`src/rtl/fir_channel_sequencer_if.sv`:
```
// fir_channel_sequencer_if: start/stop, ADC handshake, LED, filter-step and status signals of the sequencer
interface fir_channel_sequencer_if;
  logic start;
  logic stop;
  logic [7:0] adc_data;
  logic adc_ready;
  logic adc_conv;
  logic led_red;
  logic led_ir;
  logic [7:0] fir_sample;
  logic fir_red_en;
  logic fir_ir_en;
  logic red_valid;
  logic ir_valid;
  logic busy;
  logic overrun;
  logic adc_err;
  modport master (
    input start, stop, adc_data, adc_ready,
    output adc_conv, led_red, led_ir, fir_sample, fir_red_en, fir_ir_en,
    output red_valid, ir_valid, busy, overrun, adc_err
  );
  modport slave (
    output start, stop, adc_data, adc_ready,
    input adc_conv, led_red, led_ir, fir_sample, fir_red_en, fir_ir_en,
    input red_valid, ir_valid, busy, overrun, adc_err
  );
endinterface

```
`src/rtl/fir_channel_sequencer.sv`:
```
// fir_channel_sequencer: red/IR LED, ADC and FIR-step sequencer; ADC timeout enabled by FIR_SEQ_TIMEOUT_EN
module fir_channel_sequencer #(
  parameter int DIV = 1000,
  parameter int SETTLE = 4,
  parameter int WARMUP = 24,
  parameter int ADC_TIMEOUT = 64
) (
  input logic CLK_Filter,
  input logic rst_n,
  fir_channel_sequencer_if.master bus
);
  typedef enum logic [2:0] {IDLE, SETTLE_R, CONV_R, WAIT_R, SETTLE_I, CONV_I, WAIT_I, WAIT_TICK} state_t;
  localparam logic [15:0] DIV_M1 = 16'(DIV - 1);
  localparam logic [7:0] SET_M1 = 8'(SETTLE - 1);
  localparam int WW = $clog2(WARMUP + 1);
  localparam logic [WW-1:0] WU = WW'(WARMUP);
  localparam logic [WW-1:0] WU_M1 = WW'(WARMUP - 1);
  state_t state, state_n;
  logic [15:0] tcnt;
  logic [7:0] scnt;
  logic [WW-1:0] wr, wi;
  logic gap, stop_p, stop_any, tick, in_wait, in_settle, settled, got, tmo, done;
  assign in_wait = state == WAIT_R || state == WAIT_I;
  assign in_settle = state == SETTLE_R || state == SETTLE_I;
  assign got = in_wait && bus.adc_ready;
  assign done = got || tmo;
  assign tick = state != IDLE && tcnt == 16'd0;
  assign stop_any = stop_p || bus.stop;
  // gap is the dark cycle between red LED off and IR LED on; it is not counted as settling
  assign settled = in_settle && !gap && scnt == SET_M1;
  always_ff @(posedge CLK_Filter)
    if (rst_n) state <= IDLE;
    else state <= state_n;
  always_comb begin
    state_n = state;
    case (state)
      IDLE:      if (bus.start && !bus.stop) state_n = SETTLE_R;
      SETTLE_R:  if (settled) state_n = CONV_R;
      CONV_R:    state_n = WAIT_R;
      WAIT_R:    if (done) state_n = SETTLE_I;
      SETTLE_I:  if (settled) state_n = CONV_I;
      CONV_I:    state_n = WAIT_I;
      WAIT_I:    if (done) state_n = stop_any ? IDLE : WAIT_TICK;
      WAIT_TICK: if (stop_any) state_n = IDLE;
                 else if (tick) state_n = SETTLE_R;
      default:   state_n = IDLE;
    endcase
  end
  always_comb begin
    bus.busy = state != IDLE;
    bus.adc_conv = state == CONV_R || state == CONV_I;
    bus.led_red = state == SETTLE_R || state == CONV_R || state == WAIT_R;
    bus.led_ir = (state == SETTLE_I && !gap) || state == CONV_I || state == WAIT_I;
  end
  always_ff @(posedge CLK_Filter)
    if (rst_n) begin
      tcnt <= 16'd0;
      scnt <= 8'd0;
      gap <= 1'b0;
      stop_p <= 1'b0;
      wr <= '0;
      wi <= '0;
      bus.fir_sample <= 8'd0;
      bus.fir_red_en <= 1'b0;
      bus.fir_ir_en <= 1'b0;
      bus.red_valid <= 1'b0;
      bus.ir_valid <= 1'b0;
      bus.overrun <= 1'b0;
    end else begin
      tcnt <= state == IDLE ? (state_n == SETTLE_R ? DIV_M1 : 16'd0) : (tcnt == 16'd0 ? DIV_M1 : tcnt - 16'd1);
      scnt <= in_settle && !gap && !settled ? scnt + 8'd1 : 8'd0;
      gap <= state == WAIT_R && done;
      stop_p <= state_n == IDLE ? 1'b0 : stop_any;
      if (got) bus.fir_sample <= bus.adc_data;
      bus.fir_red_en <= state == WAIT_R && got;
      bus.fir_ir_en <= state == WAIT_I && got;
      bus.red_valid <= bus.fir_red_en && wr >= WU_M1;
      bus.ir_valid <= bus.fir_ir_en && wi >= WU_M1;
      wr <= bus.fir_red_en && wr != WU ? wr + WW'(1) : wr;
      wi <= bus.fir_ir_en && wi != WU ? wi + WW'(1) : wi;
      if (tick && state != WAIT_TICK) bus.overrun <= 1'b1;
    end
`ifdef FIR_SEQ_TIMEOUT_EN
  localparam int TW = $clog2(ADC_TIMEOUT + 1);
  localparam logic [TW-1:0] TO_M1 = TW'(ADC_TIMEOUT - 1);
  logic [TW-1:0] wcnt;
  assign tmo = in_wait && !bus.adc_ready && wcnt == TO_M1;
  always_ff @(posedge CLK_Filter)
    if (rst_n) begin
      wcnt <= '0;
      bus.adc_err <= 1'b0;
    end else begin
      wcnt <= in_wait && !done ? wcnt + TW'(1) : '0;
      if (tmo) bus.adc_err <= 1'b1;
    end
`else
  logic timeout_unused;
  assign timeout_unused = ADC_TIMEOUT != 0;
  assign tmo = 1'b0;
  assign bus.adc_err = 1'b0;
`endif
endmodule

```
`src/flat_wrapper.sv`:
```
// flat-port wrapper written by rule: the top's interface ports become plain ports
module fir_channel_sequencer_flat 
#(
  parameter int DIV = 1000,
  parameter int SETTLE = 4,
  parameter int WARMUP = 24,
  parameter int ADC_TIMEOUT = 64
)
  (CLK_Filter, rst_n, bus_start, bus_stop, bus_adc_data, bus_adc_ready, bus_adc_conv, bus_led_red, bus_led_ir, bus_fir_sample, bus_fir_red_en, bus_fir_ir_en, bus_red_valid, bus_ir_valid, bus_busy, bus_overrun, bus_adc_err);
  fir_channel_sequencer_if bus_i ();
  input logic CLK_Filter;
  input logic rst_n;
  input wire logic [$bits(bus_i.start)-1:0] bus_start;
  input wire logic [$bits(bus_i.stop)-1:0] bus_stop;
  input wire logic [$bits(bus_i.adc_data)-1:0] bus_adc_data;
  input wire logic [$bits(bus_i.adc_ready)-1:0] bus_adc_ready;
  output wire logic [$bits(bus_i.adc_conv)-1:0] bus_adc_conv;
  output wire logic [$bits(bus_i.led_red)-1:0] bus_led_red;
  output wire logic [$bits(bus_i.led_ir)-1:0] bus_led_ir;
  output wire logic [$bits(bus_i.fir_sample)-1:0] bus_fir_sample;
  output wire logic [$bits(bus_i.fir_red_en)-1:0] bus_fir_red_en;
  output wire logic [$bits(bus_i.fir_ir_en)-1:0] bus_fir_ir_en;
  output wire logic [$bits(bus_i.red_valid)-1:0] bus_red_valid;
  output wire logic [$bits(bus_i.ir_valid)-1:0] bus_ir_valid;
  output wire logic [$bits(bus_i.busy)-1:0] bus_busy;
  output wire logic [$bits(bus_i.overrun)-1:0] bus_overrun;
  output wire logic [$bits(bus_i.adc_err)-1:0] bus_adc_err;
  assign bus_i.start = bus_start;
  assign bus_i.stop = bus_stop;
  assign bus_i.adc_data = bus_adc_data;
  assign bus_i.adc_ready = bus_adc_ready;
  assign bus_adc_conv = bus_i.adc_conv;
  assign bus_led_red = bus_i.led_red;
  assign bus_led_ir = bus_i.led_ir;
  assign bus_fir_sample = bus_i.fir_sample;
  assign bus_fir_red_en = bus_i.fir_red_en;
  assign bus_fir_ir_en = bus_i.fir_ir_en;
  assign bus_red_valid = bus_i.red_valid;
  assign bus_ir_valid = bus_i.ir_valid;
  assign bus_busy = bus_i.busy;
  assign bus_overrun = bus_i.overrun;
  assign bus_adc_err = bus_i.adc_err;
  fir_channel_sequencer #(.DIV(DIV), .SETTLE(SETTLE), .WARMUP(WARMUP), .ADC_TIMEOUT(ADC_TIMEOUT)) u_core (.CLK_Filter(CLK_Filter), .rst_n(rst_n), .bus(bus_i));
endmodule
```
`config.mk`:
```
export PLATFORM = ihp-sg13g2
export DESIGN_NAME = fir_channel_sequencer_flat
export DESIGN_NICKNAME = d
export VERILOG_FILES = /design/src/rtl/fir_channel_sequencer_if.sv /design/src/rtl/fir_channel_sequencer.sv /design/src/flat_wrapper.sv
export SDC_FILE = /design/constraint.sdc
export NUM_CORES = 1
export LEC_CHECK = 0
export ABC_AREA = 1
export BUFFER_PORTS_ARGS = -buffer_cell sg13g2_buf_4
export CORE_MARGIN = 20
export CORE_UTILIZATION = 45
export CTS_BUF_LIST = sg13g2_buf_4 sg13g2_buf_8
export DETAILED_ROUTE_END_ITERATION = 8
export GPL_TIMING_DRIVEN = 0
export PLACE_DENSITY_LB_ADDON = 0.12
export SYNTH_ARGS = -nofsm -noshare
export SYNTH_HDL_FRONTEND = slang
export SYNTH_SLANG_ARGS = --single-unit
```
`constraint.sdc`:
```
create_clock -name CLK_Filter -period 2.2 [get_ports CLK_Filter]
set_input_delay 0.22 -clock CLK_Filter [delete_from_list [all_inputs] [get_ports CLK_Filter]]
set_output_delay 0.22 -clock CLK_Filter [all_outputs]
set_load 0.03 [all_outputs]
```
==> results of run 1 <==
## sequential cells by signal, summed over array words and instances (netlist names), 3 cells and up
register	count
u_core.bus.fir_sample	8
u_core.wr	5
u_core.scnt	8
u_core.state	3
u_core.wi	5
u_core.tcnt	16
## kinds of logic (layout without fill, tap and decap cells)
kind of cell | after synthesis | count (layout) | share of synthesized area (%)
and+or+nand+nor | 109 | 109 | 21.3
AOI/OAI and AO/OA | 60 | 60 | 12.6
buffers and inverters | 53 | 105 | 7.02
DFF | 51 | 51 | 56.8
xor gates and xnor gates | 6 | 6 | 1.98
other | 2 | 52 | 0.330
## layer usage
| metal | track usage, % | share of wire [%] | vias to the layer above |
|---|---|---|---|
| Metal4 | 0 | 1.6 | 0 |
| Metal2 | 13.5 | 56 | 802 |
| Metal5 | 0 | 0 | - |
| Metal3 | 8.09 | 42 | 32 |
| Metal1 | - | - | 1097 |
## power by group
part           total (W)  internal (W)  switching, W
Combinational   0.000129     0.0000546     0.0000747
Sequential       0.00128       0.00128    0.00000877
Clock           0.000356      0.000158      0.000198
Total            0.00177       0.00149      0.000281
## cells in the mapped netlist
library cell,number,share of area (%)
sg13g2_a21o_1,1,0.29
sg13g2_a21oi_1,32,6.6
sg13g2_a221oi_1,1,0.33
sg13g2_and2_1,1,0.21
sg13g2_and3_1,2,0.58
sg13g2_buf_1,5,0.83
sg13g2_buf_4,1,0.33
sg13g2_dfrbpq_1,51,57
sg13g2_inv_1,46,5.7
sg13g2_inv_2,1,0.17
sg13g2_nand2_1,32,5.3
sg13g2_nand2b_1,4,0.83
sg13g2_nand3_1,12,2.5
sg13g2_nand3b_1,3,0.87
sg13g2_nand4_1,1,0.25
sg13g2_nor2_1,25,4.1
sg13g2_nor2_2,1,0.25
sg13g2_nor2b_1,6,1.2
sg13g2_nor3_1,17,3.5
sg13g2_nor3_2,3,1.1
sg13g2_nor4_1,1,0.25
sg13g2_o21ai_1,26,5.4
sg13g2_or3_1,1,0.29
sg13g2_tiehi,1,0.17
sg13g2_tielo,1,0.17
sg13g2_xnor2_1,2,0.66
sg13g2_xor2_1,4,1.3
## final timing paths
| kind | to | slack (ps) | cells past startpoint |
|---|---|---|---|
| max | u_core.stop_p$_SDFF_PP0_ | 290 | 13 |
| min | u_core.bus.overrun$_SDFFE_PP0P_ | 120 | 2 |
| max reg2reg | u_core.stop_p$_SDFF_PP0_ | 290 | 13 |
| min reg2reg | u_core.scnt[0]$_SDFF_PP0_ | 270 | 1 |
## final cells by class
class                      count  area [µm²]
fill                         523        3890
sequential                    51        2500
multi-input combinational    175        1570
timing repair buffer          38         488
tie                           52         377
inverter                      47         258
clock buffer                   9         131
buffer                         6        50.8
clock inverter                 5        27.2
## through the flow
step	total power (W)	setup slack, ps	hold slack [ps]
global placement	0.00142	154	262
CTS	0.00178	32.9	110
detailed placement	0.00142	53.7	265
finish	0.00177	293	117
global route	0.00183	73.6	98.8
floorplan	0.00139	483	246
## worst max-delay path, cell delays in order (launching register included)
cell and delay (ps):
sg13g2_dfrbpq_1 210, sg13g2_nor2_2 100, sg13g2_nand4_1 150, sg13g2_buf_4 120, sg13g2_nor3_2 130, sg13g2_nand3_1 220
sg13g2_nor3_2 170, sg13g2_nand3_1 150, sg13g2_nor3_2 130, sg13g2_nand3_1 130, sg13g2_nand2_1 80, sg13g2_nand3_1 100
sg13g2_nor2b_1 80, sg13g2_nor2b_1 40
## timing repair
action                     CTS  global route
hold endpoints to repair     0             0
setup buffers                0             4
setup endpoints to repair    0            11
## layout by cell type (no fill, tap or decap), types with 6 or more instances in the layout
cell type / instances
sg13g2_nor3_1: 17
sg13g2_dfrbpq_1: 51
sg13g2_inv_1: 51
sg13g2_o21ai_1: 26
sg13g2_tiehi: 51
sg13g2_a21oi_1: 32
sg13g2_buf_4: 39
sg13g2_nand3_1: 12
sg13g2_nor2b_1: 6
sg13g2_nand2_1: 32
sg13g2_buf_1: 13
sg13g2_nor2_1: 25
==> flow_summary.ini, run 1 <==
[floorplan]
tapCellCount = 0
coreArea_um2 = 9300
die_height_um = 139
fp-row-count = 25
fp.dieW_um = 139
fp.dieArea_um2 = 19300
num_io_pins = 31
start_util_pct = 47.3

[setup_path]
worst_path_max_fanout = 4
timing.critical_path.to_type = flip-flop
critical_path_required_ps = 2320
worstPathArrival_ps = 2030
crit_path_start = u_core.tcnt[0]$_SDFF_PP0_
critical_path_class = flip-flop to flip-flop
cp-start-kind = flip-flop
worstReg2RegStart = u_core.tcnt[0]$_SDFF_PP0_

[sta]
timing.final.crit_period_ps = 1910
setup_tns_ps = 0
max_fanout_violation_count = 0
tightestPinTransition_ps = 265
finalHoldViolCount = 0
max_clock_freq_mhz = 524
maxSlewViolCount = 0
max_slew_margin_pct = 89.4
final_min_period_over_clock_period_pct = 86.7
unrepaired_setup_endpoints_after_global_routing = false
timing.clock.skew_ps = 3.15
total_of_endpoints_with_negative_setup_slack_in_the_final_report = 0

[flow_run]
drv_cap = 0

[finish]
area_growth_pct = 22.9
nets = 393
antenna_cells = 0
final_util_pct = 58.1
instances_no_fill = 383
layout.cell_area.non_filler_um2 = 5410
post_route_cells_drive_above_1_share_pct = 11.7

[logic_synthesis]
synthCells = 281
synthesis.area_um2 = 4400
yosys_register_bits = 51
syn_area_per_cell_um2 = 15.6
yosysWarningCount = 1
yosys_cell_types = 27
seq_area_frac_synth_pct = 56.8

[global_route]
grt_remaining_overflow = 0
grt_first_pass_wirelength_um = 11400
grt_max_degree = 9
via_count_of_the_first_global_routing_pass = 2002
antenna_found_initial = 0
globalRouteTotalUtil_pct = 5.23

[clock_network]
clkTransAtPathRegs_ps = 50
cts.root.buffer_cell = sg13g2_buf_4
worstSkewPairLatency_ps = 230
cts_max_level = 3
tritoncts_clock_tree = done
ctsLongestPathBuffers = 2
inserted_clock_buffers = 9
cts_resized = 0
cts.sink_count = 51
cts_hold_buffers = 0

[hold_path]
min_path_type = primary input to flip-flop
launch_point_of_the_worst_hold_path = rst_n

[detailed_routing]
drt_first_iter_violations = 118
vias = 1931
wl_metal2_um = 3910
drt-vias-per-instance = 5.04
drcViolationCount = 0
drt_wl_total_um = 6960
detailroute.wirelength.metal4_um = 112
wl_metal3_um = 2940
firstDrtPassIters = 4
ant_nets = 0
route.detailed.wl_per_inst_um = 18.2

[power_and_ir_drop]
power_per_cell_area_nw_per_um2 = 327
worst_ir_drop_on_vdd_mv = 2.89
power.leakage_nw = 263

[placement]
gpl.final_weighted_congestion = 0.499
dp_cells = 365
detailed_place.area_um2 = 5210
detailed_place_hpwl_um = 5580
io_buffers = 28

[status]
outcome = finished, final reports clean
Note: power is estimated with default switching activity, not from simulation.
==> run 2, diff against run 1 <==
ABC_AREA = not set   (was 1)
==> flow_summary.ini, run 2 <==
[status]
outcome = finished, final reports clean

[sta]
tightestPinTransition_ps = 373
finalHoldViolCount = 0
max_clock_freq_mhz = 672
total_of_endpoints_with_negative_setup_slack_in_the_final_report = 0
timing.clock.skew_ps = 4.50
final_min_period_over_clock_period_pct = 67.6
maxSlewViolCount = 0
setup_tns_ps = 0
timing.final.crit_period_ps = 1490
max_slew_margin_pct = 85.1
unrepaired_setup_endpoints_after_global_routing = false
max_fanout_violation_count = 0

[clock_network]
tritoncts_clock_tree = done
cts.sink_count = 51
cts_resized = 0
cts.root.buffer_cell = sg13g2_buf_4
cts_hold_buffers = 0
inserted_clock_buffers = 9
post-cts-setup-buffer-count = 0
clkTransAtPathRegs_ps = 50
ctsLongestPathBuffers = 2
worstSkewPairLatency_ps = 230
cts_max_level = 3

[power_and_ir_drop]
power_per_cell_area_nw_per_um2 = 324
cellInternalPower_w = 0.00150
power_frac_comb_pct = 8.3
power.leakage_nw = 266
finalPower_w = 0.00180
power.clock.fraction_pct = 19.8
pwr-share-seq_pct = 71.9
power_switching_w = 0.000293
worst_ir_drop_on_vdd_mv = 1.98
p_sw_share_pct = 16.3

[finish]
antenna_cells = 0
nets = 382
post_route_cells_drive_above_1_share_pct = 11.0
largestRegisters = u_core.tcnt (16), u_core.bus.fir_sample (8), u_core.scnt (8)
area_growth_pct = 22.2
final_cell_mix = sg13g2_dfrbpq_1, sg13g2_tiehi, sg13g2_buf_4, sg13g2_nor2_1, sg13g2_o21ai_1
instances_no_fill = 372
largest_reg_flops = 16
seq_area_um2 = 2500
largest_register = u_core.tcnt
multi_input_comb_area_um2 = 1870
final.fill_count = 522

[logic_synthesis]
post-synth-top-area-fraction_pct = 55.1
synthMuxAreaShare_pct = 0.800
synth_compound_area_share_pct = 11.4
synthesis.area_um2 = 4530
yosys-top-cells-area = sg13g2_dfrbpq_1, sg13g2_o21ai_1, sg13g2_a21oi_1
synth-main-ff-cell = sg13g2_dfrbpq_1
post_synth_most_frequent_cells = sg13g2_dfrbpq_1, sg13g2_nor2_1, sg13g2_o21ai_1
yosys_cell_types = 29
seq_area_frac_synth_pct = 55.1
synth_most_common_cell = sg13g2_dfrbpq_1
yosys_register_bits = 51
synth_area_leader_cell = sg13g2_dfrbpq_1
synth_comb_area_leader = simple AND/OR/NAND/NOR gates
synth_simple_gate_area_share_pct = 21.7
yosysWarningCount = 1
synth-xor-area-share_pct = 7.36
synthCells = 270
syn_area_per_cell_um2 = 16.8

[global_route]
grt_remaining_overflow = 0
antenna_found_initial = 0
via_count_of_the_first_global_routing_pass = 2027
grt_max_degree = 9
grt_first_pass_wirelength_um = 11700
globalRouteTotalUtil_pct = 5.28

[detailed_routing]
wl_metal2_um = 3650
detailroute.wirelength.metal4_um = 189
drt-vias-per-instance = 5.28
drt_wl_total_um = 7030
route.detailed.wl_per_inst_um = 18.9
drcViolationCount = 0
wl_metal3_um = 3180
ant_nets = 0
vias = 1965
firstDrtPassIters = 4
drt_first_iter_violations = 120
maxUsedRoutingLayer = Metal5

[floorplan]
coreArea_um2 = 9430
num_io_pins = 31
tapCellCount = 0
start_util_pct = 48.1
fp-row-count = 25
die_height_um = 140
fp.dieArea_um2 = 19700
fp.dieW_um = 140

[setup_path]
timing.critical_path.to_type = flip-flop
critical_path_required_ps = 2300
worst_path_max_fanout = 8
ff2ff_path_depth = 9
worstPathArrival_ps = 1590
cp-start-kind = flip-flop
critical_path_class = flip-flop to flip-flop

[placement]
io_buffers = 29
detailed_place_hpwl_um = 5480
dp_cells = 358
gpl.final_weighted_congestion = 0.513

[hold_path]
hold_depth = 3
min_path_type = primary input to flip-flop

[flow_run]
drv_cap = 0
## run 2: worst max-delay path, stage by stage (launching register included)
cell and delay (ps):
sg13g2_dfrbpq_1 170, sg13g2_buf_1 80, sg13g2_buf_1 150, sg13g2_nor3_1 250
sg13g2_or2_1 130, sg13g2_buf_1 80, sg13g2_buf_1 170, sg13g2_inv_1 60
sg13g2_o21ai_1 150, sg13g2_nor2_1 110
## run 2: final cells by class
| cell class | instances | share of cell area [%] |
|---|---|---|
| timing repair buffer | 38 | 8.78 |
| inverter | 13 | 1.28 |
| multi-input combinational | 193 | 33.8 |
| buffer | 11 | 1.44 |
| tie | 52 | 6.81 |
| sequential | 51 | 45.1 |
| clock inverter | 5 | 0.491 |
| clock buffer | 9 | 2.36 |
## run 2: worst paths after layout
check | start | to | slack [ps]
hold / removal | bus_adc_data[5] | u_core.bus.fir_sample[5]$_SDFFE_PP0P_ | 150
setup / recovery | u_core.state[1]$_SDFF_PP0_ | u_core.tcnt[14]$_SDFF_PP0_ | 710
hold reg to reg | u_core.tcnt[15]$_SDFF_PP0_ | u_core.tcnt[15]$_SDFF_PP0_ | 300
setup reg to reg | u_core.state[1]$_SDFF_PP0_ | u_core.tcnt[14]$_SDFF_PP0_ | 710
## run 2: logic make-up (layout without fill, tap and decap cells)
family	Yosys count	in the layout
multiplexers	2	2
other	2	52
buffers and inverters	24	76
AND/OR/NAND/NOR	112	112
XOR/XNOR	23	23
flip-flops	51	51
AO/OA/AOI/OAI	56	56
## run 2: stage by stage
step	setup WS, ps	util, %	area [µm²]	hold slack [ps]
after floorplan	1010	-	4900	262
after global placement	739	56.4	5320	274
after detailed placement	721	57.1	5380	279
after CTS	705	58.7	5540	137
after global routing	584	58.7	5540	126
final	712	58.7	5540	153
## run 2: power by group through the flow
stage               clock network [W]  logic, W  registers [W]
CTS                          0.000377  0.000150        0.00129
floorplan                           0  0.000107        0.00131
finish                       0.000355  0.000150        0.00129
detailed placement                  0  0.000149        0.00131
global placement                    0  0.000145        0.00131
global route                 0.000408  0.000169        0.00129
## run 2: metal layers
metal | up-vias | track usage, %
Metal1 | 1090 | -
Metal2 | 834 | 13.2
Metal5 | - | 0
Metal4 | 2 | 0
Metal3 | 39 | 8.50
